<file path="config.mk">
export PLATFORM = asap7
export DESIGN_NAME = regfile_writeback
export DESIGN_NICKNAME = d
export VERILOG_FILES = /design/src/rtl/regfile_writeback.sv
export SDC_FILE = /design/constraint.sdc
export NUM_CORES = 1
export LEC_CHECK = 0
export ABC_CLOCK_PERIOD_IN_PS = 862
export BUFFER_PORTS_ARGS = -buffer_cell BUFx3_ASAP7_75t_R
export CAP_MARGIN = 10
export CORE_MARGIN = 2
export CORE_UTILIZATION = 65
export CORNER = TC
export DETAILED_ROUTE_END_ITERATION = 8
export MAX_ROUTING_LAYER = M5
export PLACE_DENSITY = 0.87
export SLEW_MARGIN = 20
export SYNTH_ARGS = -nofsm -noshare
export SYNTH_HDL_FRONTEND = slang
export SYNTH_SLANG_ARGS = --single-unit
</file>
<file path="constraint.sdc">
# times in ps, capacitances in fF
create_clock -name clk -period 862 [get_ports clk]
set_input_delay 172.4 -clock clk [delete_from_list [all_inputs] [get_ports clk]]
set_output_delay 172.4 -clock clk [all_outputs]
set_load 1 [all_outputs]
</file>
<file path="src/rtl/regfile_writeback.sv">
// Write-side master for the 32x32 register file: buffers ALU/memory results in a FIFO and drains one write per cycle.
// Latency: entry accepted at edge N (FIFO empty, no reads) drives rf_write after edge N+1; the register file commits at edge N+2.
// Backpressure: in_ready = !full (0 during reset); decode reads win arbitration unless the FIFO is full or writes were deferred MAX_DEFER cycles.
//
// Ports:
//   clk, reg_reset                 clock, asynchronous active-high reset
//   in_valid/in_ready              result handshake carrying in_opcode, in_rd, in_data
//   rd_req / rd_stall              decode read request / request not granted this cycle (combinational)
//   rf_read, rf_write              registered register-file read / write enables (never both 1)
//   rf_opcode, rf_reg1,
//   rf_write_data                  registered write payload (holds last value when idle)
//   count, empty                   FIFO occupancy
//   fwd_* (WB_FORWARD_EN only)     combinational lookup of the youngest pending result for two source registers
//
// Optional feature macro: WB_FORWARD_EN
// DEPTH must be a power of two and at least 2 so the pointers wrap naturally.

module regfile_writeback #(
    parameter int DEPTH     = 4,
    parameter int MAX_DEFER = 3
) (
    input  logic                     clk,
    input  logic                     reg_reset,
    input  logic                     in_valid,
    output logic                     in_ready,
    input  logic [5:0]               in_opcode,
    input  logic [4:0]               in_rd,
    input  logic [31:0]              in_data,
    input  logic                     rd_req,
    output logic                     rd_stall,
    output logic                     rf_read,
    output logic                     rf_write,
    output logic [5:0]               rf_opcode,
    output logic [4:0]               rf_reg1,
    output logic [31:0]              rf_write_data,
    output logic [$clog2(DEPTH):0]   count,
`ifdef WB_FORWARD_EN
    input  logic [4:0]               fwd_rs1,
    input  logic [4:0]               fwd_rs2,
    output logic                     fwd_hit1,
    output logic                     fwd_hit2,
    output logic [31:0]              fwd_data1,
    output logic [31:0]              fwd_data2,
    output logic                     fwd_stall,
`endif
    output logic                     empty
);

    localparam int PTR_W = $clog2(DEPTH);
    localparam int CNT_W = PTR_W + 1;
    localparam int DEF_W = (MAX_DEFER > 0) ? $clog2(MAX_DEFER + 1) : 1;

    typedef struct packed {
        logic [5:0]  opcode;
        logic [4:0]  rd;
        logic [31:0] data;
    } wb_entry_t;

    typedef enum logic [1:0] {
        GNT_IDLE,
        GNT_READ,
        GNT_WRITE
    } grant_e;

    // State
    wb_entry_t          mem_q [DEPTH];
    wb_entry_t          mem_d [DEPTH];
    logic [PTR_W-1:0]   wr_ptr_q, wr_ptr_d;
    logic [PTR_W-1:0]   rd_ptr_q, rd_ptr_d;
    logic [CNT_W-1:0]   count_q, count_d;
    logic [DEF_W-1:0]   defer_q, defer_d;
    logic               rf_read_q, rf_read_d;
    logic               rf_write_q, rf_write_d;
    logic [5:0]         rf_opcode_q, rf_opcode_d;
    logic [4:0]         rf_reg1_q, rf_reg1_d;
    logic [31:0]        rf_write_data_q, rf_write_data_d;

    // Combinational helpers
    logic               full_w;
    logic               empty_w;
    logic               push_w;
    logic               pop_w;
    grant_e             grant;
    wb_entry_t          head;

    assign full_w   = (count_q == CNT_W'(DEPTH));
    assign empty_w  = (count_q == '0);
    // Gating with reset keeps producers from handing over results that would be discarded.
    assign in_ready = !full_w && !reg_reset;
    assign push_w   = in_valid && in_ready;
    assign head     = mem_q[rd_ptr_q];

    // Reads win unless the FIFO is full or writes have already waited MAX_DEFER cycles;
    // an empty FIFO never blocks a read.
    always_comb begin
        grant = GNT_IDLE;
        if (rd_req && (empty_w || (!full_w && (defer_q < DEF_W'(MAX_DEFER))))) begin
            grant = GNT_READ;
        end else if (!empty_w) begin
            grant = GNT_WRITE;
        end
    end

    assign pop_w    = (grant == GNT_WRITE);
    assign rd_stall = rd_req && (grant != GNT_READ);

    // FIFO storage and pointers. A pop only happens when non-empty, so there is no
    // push-to-pop bypass path; push and pop together leave count unchanged.
    always_comb begin
        mem_d    = mem_q;
        wr_ptr_d = wr_ptr_q;
        rd_ptr_d = rd_ptr_q;
        count_d  = count_q;
        if (push_w) begin
            mem_d[wr_ptr_q] = '{opcode: in_opcode, rd: in_rd, data: in_data};
            wr_ptr_d        = wr_ptr_q + PTR_W'(1);
        end
        if (pop_w) begin
            rd_ptr_d = rd_ptr_q + PTR_W'(1);
        end
        case ({push_w, pop_w})
            2'b10:   count_d = count_q + CNT_W'(1);
            2'b01:   count_d = count_q - CNT_W'(1);
            default: count_d = count_q;
        endcase
    end

    // Defer counter: counts consecutive reads granted while writes are waiting.
    always_comb begin
        defer_d = defer_q;
        if (empty_w || (grant == GNT_WRITE)) begin
            defer_d = '0;
        end else if ((grant == GNT_READ) && (defer_q < DEF_W'(MAX_DEFER))) begin
            defer_d = defer_q + DEF_W'(1);
        end
    end

    // Register-file port: payload holds its last value while not writing.
    always_comb begin
        rf_read_d       = (grant == GNT_READ);
        rf_write_d      = (grant == GNT_WRITE);
        rf_opcode_d     = rf_opcode_q;
        rf_reg1_d       = rf_reg1_q;
        rf_write_data_d = rf_write_data_q;
        if (pop_w) begin
            rf_opcode_d     = head.opcode;
            rf_reg1_d       = head.rd;
            rf_write_data_d = head.data;
        end
    end

    always_ff @(posedge clk or posedge reg_reset) begin
        if (reg_reset) begin
            wr_ptr_q        <= '0;
            rd_ptr_q        <= '0;
            count_q         <= '0;
            defer_q         <= '0;
            rf_read_q       <= 1'b0;
            rf_write_q      <= 1'b0;
            rf_opcode_q     <= '0;
            rf_reg1_q       <= '0;
            rf_write_data_q <= '0;
        end else begin
            wr_ptr_q        <= wr_ptr_d;
            rd_ptr_q        <= rd_ptr_d;
            count_q         <= count_d;
            defer_q         <= defer_d;
            rf_read_q       <= rf_read_d;
            rf_write_q      <= rf_write_d;
            rf_opcode_q     <= rf_opcode_d;
            rf_reg1_q       <= rf_reg1_d;
            rf_write_data_q <= rf_write_data_d;
        end
    end

    // Storage needs no reset: count gates which entries are meaningful.
    always_ff @(posedge clk) begin
        mem_q <= mem_d;
    end

    assign rf_read       = rf_read_q;
    assign rf_write      = rf_write_q;
    assign rf_opcode     = rf_opcode_q;
    assign rf_reg1       = rf_reg1_q;
    assign rf_write_data = rf_write_data_q;
    assign count         = count_q;
    assign empty         = empty_w;

`ifdef WB_FORWARD_EN
    // LDI, LUI and LB only update part of the register, so their data cannot be forwarded.
    function automatic logic is_partial(input logic [5:0] op);
        return (op == 6'b010000) || (op == 6'b010001) || (op == 6'b011010);
    endfunction

    logic               f1_match, f2_match;
    logic [5:0]         f1_op, f2_op;
    logic [31:0]        f1_data, f2_data;
    logic               f1_partial, f2_partial;
    logic [PTR_W-1:0]   f_idx;

    // Scan oldest to youngest so the last match wins. The write currently on the
    // rf port is older than anything still in the FIFO, so it seeds the search.
    always_comb begin
        f1_match = rf_write_q && (rf_reg1_q == fwd_rs1);
        f1_op    = rf_opcode_q;
        f1_data  = rf_write_data_q;
        f2_match = rf_write_q && (rf_reg1_q == fwd_rs2);
        f2_op    = rf_opcode_q;
        f2_data  = rf_write_data_q;
        f_idx    = '0;
        for (int i = 0; i < DEPTH; i++) begin
            f_idx = rd_ptr_q + PTR_W'(i);
            if (i < int'(count_q)) begin
                if (mem_q[f_idx].rd == fwd_rs1) begin
                    f1_match = 1'b1;
                    f1_op    = mem_q[f_idx].opcode;
                    f1_data  = mem_q[f_idx].data;
                end
                if (mem_q[f_idx].rd == fwd_rs2) begin
                    f2_match = 1'b1;
                    f2_op    = mem_q[f_idx].opcode;
                    f2_data  = mem_q[f_idx].data;
                end
            end
        end
        f1_partial = f1_match && is_partial(f1_op);
        f2_partial = f2_match && is_partial(f2_op);
    end

    assign fwd_hit1  = f1_match && !f1_partial;
    assign fwd_hit2  = f2_match && !f2_partial;
    assign fwd_data1 = fwd_hit1 ? f1_data : 32'h0;
    assign fwd_data2 = fwd_hit2 ? f2_data : 32'h0;
    assign fwd_stall = f1_partial || f2_partial;
`endif

endmodule

</file>
Word-level counts from Yosys, hierarchy flattened:

Cells that the tools add are included.

* output and inout port bits: 51
* bits in registers: 226
* word-level logic and storage cells: 63
* input bits: 47

* add/subtract/negate cells: 5
* mux-type cells: 11
* eq/ne operators: 6
* bitwise operators: 2
* magnitude comparators: 4
* reductions and logical operators: 14

Operators with widths (count)
* 172-bit bitwise mux: 1
* 43-bit 2-to-1 mux: 3
* 43-bit binary-select mux with 2-bit select: 1
* 43-bit demux with 2-bit select: 1
* 2-bit 2-to-1 mux: 4
* 1-bit logical AND: 7
* 2-bit by 1-bit adder with 2-bit output, second input constant: 3
* 3-bit >= comparator, second input constant: 2
* 2-bit inverter with 3-bit output: 2
* 3-bit case mux with 2 select lines: 1
* 2-bit by 1-bit equality test with 1-bit output, second input constant: 2
* 2-bit equality test, second input constant: 2
* 2-bit nonzero test: 2
* 3-bit by 1-bit adder with 3-bit output, second input constant: 1
* 3-bit equality test, second input constant: 1
* 3-bit zero test: 1
* 3-bit by 1-bit < comparator with 1-bit output, second input constant: 1
* 3-bit by 1-bit subtractor with 3-bit output, second input constant: 1
* 1-bit zero test: 2
* 1-bit logical OR: 2
* 2-bit < comparator, second input constant: 1
* 2-bit by 1-bit inequality test with 1-bit output, second input constant: 1

Longest topological paths before layout:

Gate-level depths: netlist (run 1).

* depth in word-level cells: 10
* mapped depth: 8
* depth with buffers taken out: 5

Least setup slack after synthesis (run 1):

No wires, ideal clock.

* path kind: input port to flip-flop
* from: input port reg_reset
* to: register mem_q[120] in the netlist's numbering
* buffers on the path: 2
* slack: 323.5 ps
* cell stages on the path: 7
* arrival time: 519.0 ps
* setup time: 19.5 ps
* cells stage by stage: INVx1 OA211x2 AND3x1 BUFx3 BUFx4f NOR2x1 AO21x1

* word-level cells in the longest chain between the ends: 3

Ends and longest elaborated chain
* start: declaration: RTL line 23 `input logic reg_reset,`
* 1-bit zero test (no line)
* 1-bit logical AND: RTL line 89 `assign in_ready = !full_w && !reg_reset;`
* 1-bit logical AND: RTL line 90 `assign push_w = in_valid && in_ready;`
* end signal: assignment: RTL line 178 `mem_q <= mem_d;`
* end: declaration: RTL line 66 `wb_entry_t mem_q [DEPTH];`

Every way passes these cells.
A chain may end at the register's enable or synchronous reset.

Worst setup path after layout (run 1):

* from: register count_q[0], in the netlist count[0]
* to: register mem_q[112] in the netlist's numbering

* word-level cells in the longest chain between the ends: 4

Ends and longest elaborated chain
* start: declaration: RTL line 70 `logic [CNT_W-1:0] count_q, count_d;`
* start signal: assignment: RTL line 166 `count_q <= count_d;`
* 3-bit equality test: RTL line 86 `assign full_w = (count_q == CNT_W'(DEPTH));`
* 1-bit zero test: RTL line 89
* 1-bit logical AND: RTL line 89
* 1-bit logical AND: RTL line 90

Every way passes these cells.

==> results.sh, run 1 <==
export IMPL_synth_seq_cells=226
export IMPL_drv_slew=0
export IMPL_power_share_clock_pct=14.8
export IMPL_synthDistinctLibCells=26
export IMPL_synth_area_sq_um=146.9
export IMPL_vias=9536
export IMPL_layout_drive_gt1_share_pct=28.79
export IMPL_cts_resized_gates=0
export IMPL_hold_viol_final=0
export IMPL_yosysSeqAreaShare_pct=48.09
export IMPL_seqPwrFrac_pct=41.4
export IMPL_critPathCaptureType="flip-flop"
export IMPL_synth_compound_area_share_pct=21.14
export IMPL_max_slew_margin_pct=26.32
export IMPL_post_route_period_util_pct=58.09
export IMPL_via_per_inst=7.175
export IMPL_final_area_sq_um=160.1
export IMPL_path_clk_slew_ps=17
export IMPL_synth_xor_area_share_pct=0.7645
export IMPL_gp_congestion=0.5789
export IMPL_first_pass_iters=4
export IMPL_fmax_ghz=1.997
export IMPL_setup_violations=0
export IMPL_status="completed"
export IMPL_h_tree_depth=1
export IMPL_yosysWarnings=1
export IMPL_cts_setup_buffers=0
export IMPL_cp_startpoint="count[0]"
export IMPL_ios=98
export IMPL_power_density_nw_per_um2=10480
export IMPL_r2r_end="mem_q[112]"
export IMPL_skew_ps=7.478
export IMPL_worstMarginPinSlew_ps=235.8
export IMPL_clock_sinks=226
export IMPL_cts_buffers=26
export IMPL_critPathCapture="mem_q[112]"
export IMPL_maxCapViolations=0
export IMPL_num_rows=55
export IMPL_synth_top_area_cell="DFFHQNx1"
export IMPL_finalCriticalPeriod_ps=500.7
export IMPL_numPortBuffers=97
export IMPL_reg2reg_from="count[0]"
export IMPL_clock_root_buffer="BUFx4"
export IMPL_die_h_um=19.03
export IMPL_crit_type="flip-flop to flip-flop"
export IMPL_hp_start="mem_q[65]"
export IMPL_first_global_vias=8942
export IMPL_grt_usage_pct=11.22
export IMPL_ant_nets=0
export IMPL_insertion_delay_ps=97
export IMPL_synth_comb_area_leader="compound AO/OA/AOI/OAI gates"
export IMPL_combPwrFrac_pct=43.7
export IMPL_power_leakage_nw=121.5
export IMPL_fin_tns_setup_ps=0
export IMPL_cellInternalPower_w=0.001143
export IMPL_antenna_cells=0
export IMPL_netlist_area_leader_share_pct=34.15
export IMPL_cts_buffer_depth=3
export IMPL_reg2regPathDepth=6
export IMPL_hold_class="flip-flop to flip-flop"
export IMPL_grt_max_degree=73
export IMPL_area_growth_pct=9.025
export IMPL_crit_required_ps=949
export IMPL_final_nets=1246
export IMPL_vdd_drop_max_mv=3.483
export IMPL_dieArea_sq_um=362.1
export IMPL_core_sq_um=222.1
export IMPL_p_switching_w=0.0005356
export IMPL_cts_tree="done"
export IMPL_wl_per_cell_um=1.974
export IMPL_drt_iter0_markers=289
export IMPL_synthSimpleGateAreaFrac_pct=19.60
export IMPL_setup_reg_to_reg_worst_slack_ps=361
export IMPL_hold_buffers=0
export IMPL_power_total_w=0.001678
export IMPL_cp_data_arrival_time_ps=588
export IMPL_crit_fanout=72
export IMPL_drc=0
export IMPL_overflow=0
export IMPL_switching_share_pct=31.91
export IMPL_cp_start_kind="flip-flop"
export IMPL_netlist_instances=1095
export IMPL_avgSynthCellArea_sq_um=0.1341
export IMPL_grt_pass1_wl_um=4255
export IMPL_start_util_pct=66.11
export IMPL_synth_area_leaders="DFFHQNx1 34%, DFFASRHQNx1 14%, AO21x1 7.9%, NAND2x1 7.8%, OA211x2 6.9%"
export IMPL_dp_hpwl_um=1625
export IMPL_die_w_um=19.03
export IMPL_rsz0062_at_grt="false"
export IMPL_wirelength_um=2623
export IMPL_placed_cell_area_sq_um=153.3
export IMPL_synth_fa_ha_area_share_pct=0
## Yosys cell counts
| cell type | number |
|---|---|
| DFFHQNx1 | 172 |
| INVx1 | 143 |
| AO21x1 | 132 |
| NAND2x1 | 131 |
| NOR2x1 | 89 |
| OA21x2 | 89 |
| OA211x2 | 87 |
| BUFx2 | 54 |
| DFFASRHQNx1 | 54 |
| OR3x1 | 43 |
| AND4x1 | 42 |
| BUFx6f | 13 |
| BUFx4f | 9 |
| AND3x1 | 7 |
| BUFx12f | 6 |
| BUFx3 | 6 |
| XNOR2x2 | 6 |
| AND2x2 | 3 |
| OR5x1 | 2 |
| AO221x1 | 1 |
| AOI21x1 | 1 |
| NAND2x2 | 1 |
| NOR2x2 | 1 |
| OR2x2 | 1 |
| TIEHIx1 | 1 |
| XOR2x2 | 1 |
## sequential cells by signal, summed over array words and instances, names as in the netlist
name / count
wr_ptr_q: 2
rf_read: 1
count: 3
rf_reg1: 5
rf_write: 1
defer_q: 2
rd_ptr_q: 2
mem_q: 172
rf_write_data: 32
rf_opcode: 6
## placed cells by master, fill, tap and decap left out, types with 9 or more instances in the layout
cell type    Yosys  layout
TIEHIx1          1      54
BUFx2           54       9
OR3x1           43      43
DFFASRHQNx1     54      54
INVx1          143     141
OA21x2          89      89
NOR2x1          89      89
BUFx8            0      24
BUFx3            6     108
OA211x2         87      87
AO21x1         132     131
NAND2x1        131     131
DFFHQNx1       172     172
AND4x1          42      42
## worst max-delay path: stages, from the launching register on
cell         delay (ps)
DFFASRHQNx1          84
NAND2x2              36
OA211x2             109
AND3x1               97
BUFx6f               62
NOR2x1               27
AO21x1               26
## final cells by class
| class | count | area (sq um) |
|---|---|---|
| flip-flops and latches | 226 | 70.63 |
| fillers | 1163 | 62.02 |
| multi-input cells | 637 | 60.96 |
| repair buffers | 111 | 9.885 |
| clock buffers | 47 | 6.707 |
| inverters | 143 | 6.284 |
| well taps | 110 | 3.208 |
| tie cells | 54 | 2.362 |
| clock inverters | 1 | 0.07290 |
## power groups by stage
| stage | clock network [W] | logic, W | registers [W] |
|---|---|---|---|
| 6_report | 0.000249 | 0.000734 | 0.000695 |
| 5_1_grt | 0.000260 | 0.000774 | 0.000703 |
| 4_1_cts | 0.000250 | 0.000736 | 0.000696 |
| 3_5_place_dp | 0 | 0.000732 | 0.000705 |
| 3_3_place_gp | 0 | 0.000720 | 0.000703 |
| 2_1_floorplan | 0 | 0.000654 | 0.000690 |
## kinds of logic after synthesis
kind of cell    Yosys count
compound gates          310
simple gates            320
xor+xnor                  7
buf+inv                 231
flops                   226
other cells               1
## metal layers
| metal | vias to the layer above | routed length, um | global-route usage (%) |
|---|---|---|---|
| M1 | 3764 | - | - |
| M2 | 5126 | 979 | 19.84 |
| M3 | 560 | 1227 | 16.97 |
| M4 | 86 | 310 | 2.887 |
| M5 | 0 | 105 | 2.363 |
| M6 | 0 | 0 | - |
| M7 | - | 0 | - |
## how the worst min path moves through the flow
stage,to,slack [ps],cells after the start
floorplan,mem_q[43],63,2
global placement,mem_q[74],64,2
detailed placement,mem_q[65],65,2
finish,mem_q[65],65,2
global route,mem_q[82],67,2
CTS,mem_q[82],65,2
## per-stage QoR
| step | instances | util [%] | hold WS (ps) | setup slack (ps) |
|---|---|---|---|---|
| 3_3_place_gp | 1279 | 68.89 | 64.49 | 312.9 |
| 3_5_place_dp | 1281 | 69.03 | 64.74 | 309.1 |
| 2_1_floorplan | 1148 | - | 63.34 | 323.5 |
| 6_report | 1329 | 72.08 | 65.27 | 361.3 |
| 5_1_grt | 1329 | 72.08 | 66.74 | 349.2 |
| 4_1_cts | 1329 | 72.08 | 65.24 | 378.4 |
Power figures use the tool's default switching activity.
==> run 2, diff against run 1 <==
--- a/config.mk
+++ b/config.mk
@@ -5,15 +5,15 @@
 export SDC_FILE = /design/constraint.sdc
 export NUM_CORES = 1
 export LEC_CHECK = 0
-export ABC_CLOCK_PERIOD_IN_PS = 862
+export ABC_CLOCK_PERIOD_IN_PS = 500
 export BUFFER_PORTS_ARGS = -buffer_cell BUFx3_ASAP7_75t_R
 export CAP_MARGIN = 10
 export CORE_MARGIN = 2
-export CORE_UTILIZATION = 65
+export CORE_UTILIZATION = 60
 export CORNER = TC
 export DETAILED_ROUTE_END_ITERATION = 8
 export MAX_ROUTING_LAYER = M5
-export PLACE_DENSITY = 0.87
+export PLACE_DENSITY = 0.82
 export SLEW_MARGIN = 20
 export SYNTH_ARGS = -nofsm -noshare
 export SYNTH_HDL_FRONTEND = slang
==> constraint.sdc (replaced) <==
# times in ps, capacitances in fF
create_clock -name clk -period 500 [get_ports clk]
set_input_delay 100 -clock clk [delete_from_list [all_inputs] [get_ports clk]]
set_output_delay 100 -clock clk [all_outputs]
set_load 1 [all_outputs]
==> results.sh, run 2 (same netlist as run 1, synthesis figures left out) <==
export IMPL_status="completed"
export IMPL_area_growth_pct=9.422
export IMPL_final_area_sq_um=160.7
export IMPL_switching_share_pct=32.00
export IMPL_power_share_clock_pct=14.7
export IMPL_crit_required_ps=400
export IMPL_ant_nets=0
export IMPL_wl_per_cell_um=1.990
export IMPL_ios=98
export IMPL_power_total_w=0.002891
export IMPL_vdd_drop_max_mv=8.681
export IMPL_cts_buffers=27
export IMPL_mostFrequentLayoutCell="DFFHQNx1"
export IMPL_cp_data_arrival_time_ps=309
export IMPL_maxCapViolations=0
export IMPL_largest_register_ff_count=172
export IMPL_rsz0062_at_grt="false"
export IMPL_grt_pass1_wl_um=4273
export IMPL_regMostFlops="mem_q"
export IMPL_vias=9452
export IMPL_cellInternalPower_w=0.001965
export IMPL_fin_cells=1337
export IMPL_clock_sinks=226
export IMPL_power_density_nw_per_um2=17990
export IMPL_h_tree_depth=1
export IMPL_fmax_ghz=2.444
export IMPL_die_h_um=19.64
export IMPL_seqPwrFrac_pct=41.1
export IMPL_worstMarginPinSlew_ps=210.3
export IMPL_whs_ps=22.62
export IMPL_crit_type="flip-flop to output pin"
export IMPL_dieArea_sq_um=385.9
export IMPL_p_switching_w=0.0009251
export IMPL_skew_ps=7.067
export IMPL_wirelength_um=2660
export IMPL_layout_drive_gt1_share_pct=29.03
export IMPL_power_leakage_nw=122.3
export IMPL_cts_setup_buffers=0
export IMPL_antenna_cells=0
export IMPL_hold_buffers=0
export IMPL_first_pass_iters=4
export IMPL_cts_buffer_depth=3
export IMPL_wl_m4_um=311
export IMPL_combPwrFrac_pct=44.2
export IMPL_max_slew_margin_pct=34.27
export IMPL_cts_resized_gates=0
export IMPL_clock_root_buffer="BUFx4"
export IMPL_cp_start_kind="flip-flop"
export IMPL_insertion_delay_ps=97
export IMPL_via_per_inst=7.070
export IMPL_die_w_um=19.64
export IMPL_placed_cell_area_sq_um=154.0
export IMPL_gp_congestion=0.5878
export IMPL_overflow=0
export IMPL_dp_hpwl_um=1695
export IMPL_top_layer_used="M5"
export IMPL_fillers=1278
export IMPL_fin_tns_setup_ps=0
export IMPL_critPathCaptureType="output pin"
export IMPL_drv_slew=0
export IMPL_hold_viol_final=0
export IMPL_dp_cells=1289
export IMPL_wl_m3_um=1206
export IMPL_core_sq_um=239.3
export IMPL_first_global_vias=8671
export IMPL_final_nets=1251
export IMPL_wl_m2_um=1026
export IMPL_post_route_period_util_pct=81.83
export IMPL_path_clk_slew_ps=16
export IMPL_drt_iter0_markers=262
export IMPL_grt_max_degree=95
export IMPL_finalCriticalPeriod_ps=409.1
export IMPL_crit_fanout=6
export IMPL_layout_common_cells="172 x DFFHQNx1, 141 x INVx1, 131 x NAND2x1, 131 x AO21x1, 109 x BUFx3"
export IMPL_hold_class="input port to flip-flop"
export IMPL_num_rows=57
export IMPL_grt_usage_pct=10.66
export IMPL_setup_violations=0
export IMPL_start_util_pct=61.35
export IMPL_drc=0
export IMPL_cts_tree="done"
export IMPL_numPortBuffers=97
[run 2: cell types whose count changed in the layout (fill, tap and decap cells not counted)]
cell	previous run	this run
BUFx6f	3	6
BUFx10	3	2
BUFx3	108	109
BUFx4	3	4
INVx3	1	0
INVx6	0	1
[run 2: cell type report]
type	instances	area [sq um]	share of cell area, %
clock buffer	47	6.605	4.110
inverter	143	6.284	3.911
timing repair buffer	115	10.41	6.479
tie	54	2.362	1.470
sequential	226	70.63	43.95
tap	114	3.324	2.069
clock inverter	1	0.1166	0.07259
multi-input combinational	637	60.96	37.94
[run 2: final timing paths]
| kind | depth (start not counted) | start | endpoint | slack [ps] |
|---|---|---|---|---|
| hold / removal | 2 | rd_req | defer_q[0] | 23 |
| hold reg to reg | 2 | mem_q[50] | mem_q[50] | 65 |
| min in group asynchronous | 3 | reg_reset | count[0] | 57 |
| setup / recovery | 5 | count[0] | rd_stall | 91 |
| setup reg to reg | 6 | count[0] | mem_q[147] | 105 |
| max in group asynchronous | 3 | reg_reset | rf_write_data[22] | 395 |
[run 2: metrics by stage]
stage	worst slack [ps]	util (%)
after floorplan	33.92	-
after global placement	117.7	64.21
after detailed placement	113.1	64.33
after CTS	87.22	67.14
after global routing	78.43	67.14
final	90.86	67.14
[run 2: metal layers]
layer	up-vias	GRT usage (%)
M6	0	-
M7	-	-
M5	0	2.263
M4	86	2.826
M1	3773	-
M3	512	15.40
M2	5081	19.62
[run 2: power by group through the flow]
stage | sequential [W] | combinational, W | clock [W]
global route | 0.00120 | 0.00135 | 0.000447
floorplan | 0.00119 | 0.00113 | 0
finish | 0.00119 | 0.00128 | 0.000426
detailed placement | 0.00121 | 0.00128 | 0
global placement | 0.00120 | 0.00126 | 0
CTS | 0.00119 | 0.00128 | 0.000429
[run 2: critical path, stage by stage, from the launching register on]
cell and delay (ps):
DFFASRHQNx1 84, NAND2x2 37, NOR2x2 21, AO21x1 30, AND2x2 22, BUFx3 17
==> run 3, diff against run 2 <==
--- a/config.mk
+++ b/config.mk
@@ -5,15 +5,15 @@
 export SDC_FILE = /design/constraint.sdc
 export NUM_CORES = 1
 export LEC_CHECK = 0
-export ABC_CLOCK_PERIOD_IN_PS = 500
+export ABC_CLOCK_PERIOD_IN_PS = 340
 export BUFFER_PORTS_ARGS = -buffer_cell BUFx3_ASAP7_75t_R
 export CAP_MARGIN = 10
 export CORE_MARGIN = 2
-export CORE_UTILIZATION = 60
+export CORE_UTILIZATION = 54
 export CORNER = TC
 export DETAILED_ROUTE_END_ITERATION = 8
 export MAX_ROUTING_LAYER = M5
-export PLACE_DENSITY = 0.82
+export PLACE_DENSITY = 0.78
 export SLEW_MARGIN = 20
 export SYNTH_ARGS = -nofsm -noshare
 export SYNTH_HDL_FRONTEND = slang
==> constraint.sdc (replaced) <==
# times in ps, capacitances in fF
create_clock -name clk -period 340 [get_ports clk]
set_input_delay 68 -clock clk [delete_from_list [all_inputs] [get_ports clk]]
set_output_delay 68 -clock clk [all_outputs]
set_load 1 [all_outputs]
==> results.sh, run 3 (same netlist as run 1, synthesis figures left out) <==
export IMPL_status="finished, violations left"
export IMPL_violations="negative setup slack"
export IMPL_finalCriticalPeriod_ps=342.6
export IMPL_clock_sinks=226
export IMPL_vias=9834
export IMPL_mostFrequentLayoutCell="DFFHQNx1"
export IMPL_seqPwrFrac_pct=40.2
export IMPL_numPortBuffers=97
export IMPL_dp_hpwl_um=1703
export IMPL_wirelength_um=2797
export IMPL_critical_path_cell_count=5
export IMPL_crit_type="flip-flop to output pin"
export IMPL_cellInternalPower_w=0.002960
export IMPL_skew_ps=6.697
export IMPL_regMostFlops="mem_q"
export IMPL_crit_required_ps=272
export IMPL_critPathCaptureType="output pin"
export IMPL_max_stage_delay_ps=70
export IMPL_antenna_cells=0
export IMPL_maxCapViolations=0
export IMPL_path_clk_slew_ps=16
export IMPL_wl_per_cell_um=1.994
export IMPL_final_area_sq_um=166.1
export IMPL_placed_cell_area_sq_um=154.8
export IMPL_r2r_end="mem_q[104]"
export IMPL_post_route_period_util_pct=100.8
export IMPL_path_delay_family="flip-flops"
export IMPL_worstMarginPinSlew_ps=178.2
export IMPL_combPwrFrac_pct=44.2
export IMPL_drv_slew=0
export IMPL_grt_pass1_wl_um=4455
export IMPL_whs_ps=8.560
export IMPL_final_nets=1308
export IMPL_num_rows=60
export IMPL_vdd_drop_max_mv=9.902
export IMPL_max_slew_margin_pct=44.33
export IMPL_final_core_util_pct=62.44
export IMPL_crit_fanout=2
export IMPL_power_density_nw_per_um2=26130
export IMPL_dieArea_sq_um=419.8
export IMPL_area_growth_pct=13.08
export IMPL_insertion_delay_ps=99
export IMPL_start_util_pct=55.22
export IMPL_critPathSlowestCell="DFFASRHQNx1"
export IMPL_cts_tree="done"
export IMPL_switching_share_pct=31.77
export IMPL_critPathCapture="rd_stall"
export IMPL_multiInputGateArea_sq_um=60.96
export IMPL_wl_m2_um=1075
export IMPL_hold_class="input port to flip-flop"
export IMPL_cp_start_kind="flip-flop"
export IMPL_via_per_inst=7.009
export IMPL_first_global_vias=8986
export IMPL_fillers=1350
export IMPL_largest_register_ff_count=172
export IMPL_gp_congestion=0.5717
export IMPL_ant_nets=0
export IMPL_wl_m3_um=1284
export IMPL_setup_slack_ps=-2.582
export IMPL_first_pass_iters=4
export IMPL_grt_usage_pct=10.35
export IMPL_overflow=0
export IMPL_setup_reg_to_reg_worst_slack_ps=15
export IMPL_ios=98
export IMPL_core_sq_um=265.9
export IMPL_cp_data_arrival_time_ps=275
export IMPL_crit_top_cell="BUFx3"
export IMPL_crit_buf_inv=2
export IMPL_reg2regPathDepth=8
export IMPL_wl_m4_um=331
export IMPL_drc=0
export IMPL_ff_latch_area_sq_um=70.63
export IMPL_cp_cell_sequence="NAND2x2 > BUFx3 > AO21x1 > AND2x2 > BUFx3"
export IMPL_die_h_um=20.49
export IMPL_rsz0062_at_grt="true"
export IMPL_clock_root_buffer="BUFx4"
export IMPL_cts_buffer_depth=3
export IMPL_cp_startpoint="count[0]"
export IMPL_layout_common_cells="172 x DFFHQNx1, 141 x INVx1, 131 x NAND2x1, 131 x AO21x1, 117 x BUFx3"
export IMPL_h_tree_depth=1
export IMPL_top_layer_used="M5"
export IMPL_grt_max_degree=85
export IMPL_power_share_clock_pct=15.6
export IMPL_hold_viol_final=0
export IMPL_layout_drive_gt1_share_pct=32.35
export IMPL_power_total_w=0.004338
export IMPL_reg2reg_from="count[0]"
export IMPL_fin_tns_setup_ps=-2.582
export IMPL_p_switching_w=0.001378
export IMPL_drt_iter0_markers=334
export IMPL_die_w_um=20.49
export IMPL_setup_violations=1
export IMPL_cts_buffers=28
export IMPL_cts_resized_gates=0
export IMPL_power_leakage_nw=128.6
export IMPL_fmax_ghz=2.919
## run 3: cell count changes in the layout (fill, tap and decap cells not counted), sizes merged
cell / before / now
BUF: 162 / 223
INV: 144 / 143
## run 3: area by class of cell
class / count / area share [%]
clock buffers: 52 / 4.478
multi-input cells: 637 / 36.71
well taps: 120 / 2.107
repair buffers: 171 / 8.965
tie cells: 54 / 1.422
inverters: 143 / 3.784
flip-flops and latches: 226 / 42.53
## run 3: per-layer routing
metal,vias to the layer above,track usage [%]
M7,-,-
M6,0,-
M5,0,1.897
M4,93,2.398
M3,586,15.23
M2,5265,19.39
M1,3890,-
## run 3: worst min-delay path by stage
stage	start	to	slack (ps)	depth (start not counted)
global placement	mem_q[82]	mem_q[82]	64	2
finish	in_data[4]	mem_q[133]	9	3
floorplan	mem_q[43]	mem_q[43]	63	2
CTS	rd_req	defer_q[1]	2	3
global route	in_data[3]	mem_q[132]	3	3
detailed placement	mem_q[50]	mem_q[50]	65	2
## run 3: worst reg2reg max path, stage by stage (launching register included)
cell	delay, ps
DFFASRHQNx1	70
NAND2x2	24
BUFx3	22
BUFx3	19
OA211x2	33
AND3x1	34
BUFx10	46
NOR2x1	45
AO21x1	26
## run 3: repair_timing
| action | in CTS | in global routing |
|---|---|---|
| pin swaps | 3 | 2 |
| setup buffers | 6 | 0 |
| endpoints found under the hold margin | 134 | 1 |
| cloned | 0 | 0 |
| endpoints found under the setup margin | 2 | 1 |
| hold buffers | 44 | 1 |
## run 3: per-stage QoR
step	instances	setup slack, ps
2_1_floorplan	1148	1.342
3_3_place_gp	1300	23.04
3_5_place_dp	1300	16.48
4_1_cts	1402	-4.353
5_1_grt	1403	-15.22
6_report	1403	-2.582
## run 3: power groups by stage
stage	Combinational, W	Clock, W	Sequential [W]
2_1_floorplan	0.00166	0	0.00175
6_report	0.00192	0.000676	0.00174
3_3_place_gp	0.00187	0	0.00177
5_1_grt	0.00202	0.000707	0.00176
3_5_place_dp	0.00189	0	0.00177
4_1_cts	0.00192	0.000681	0.00175
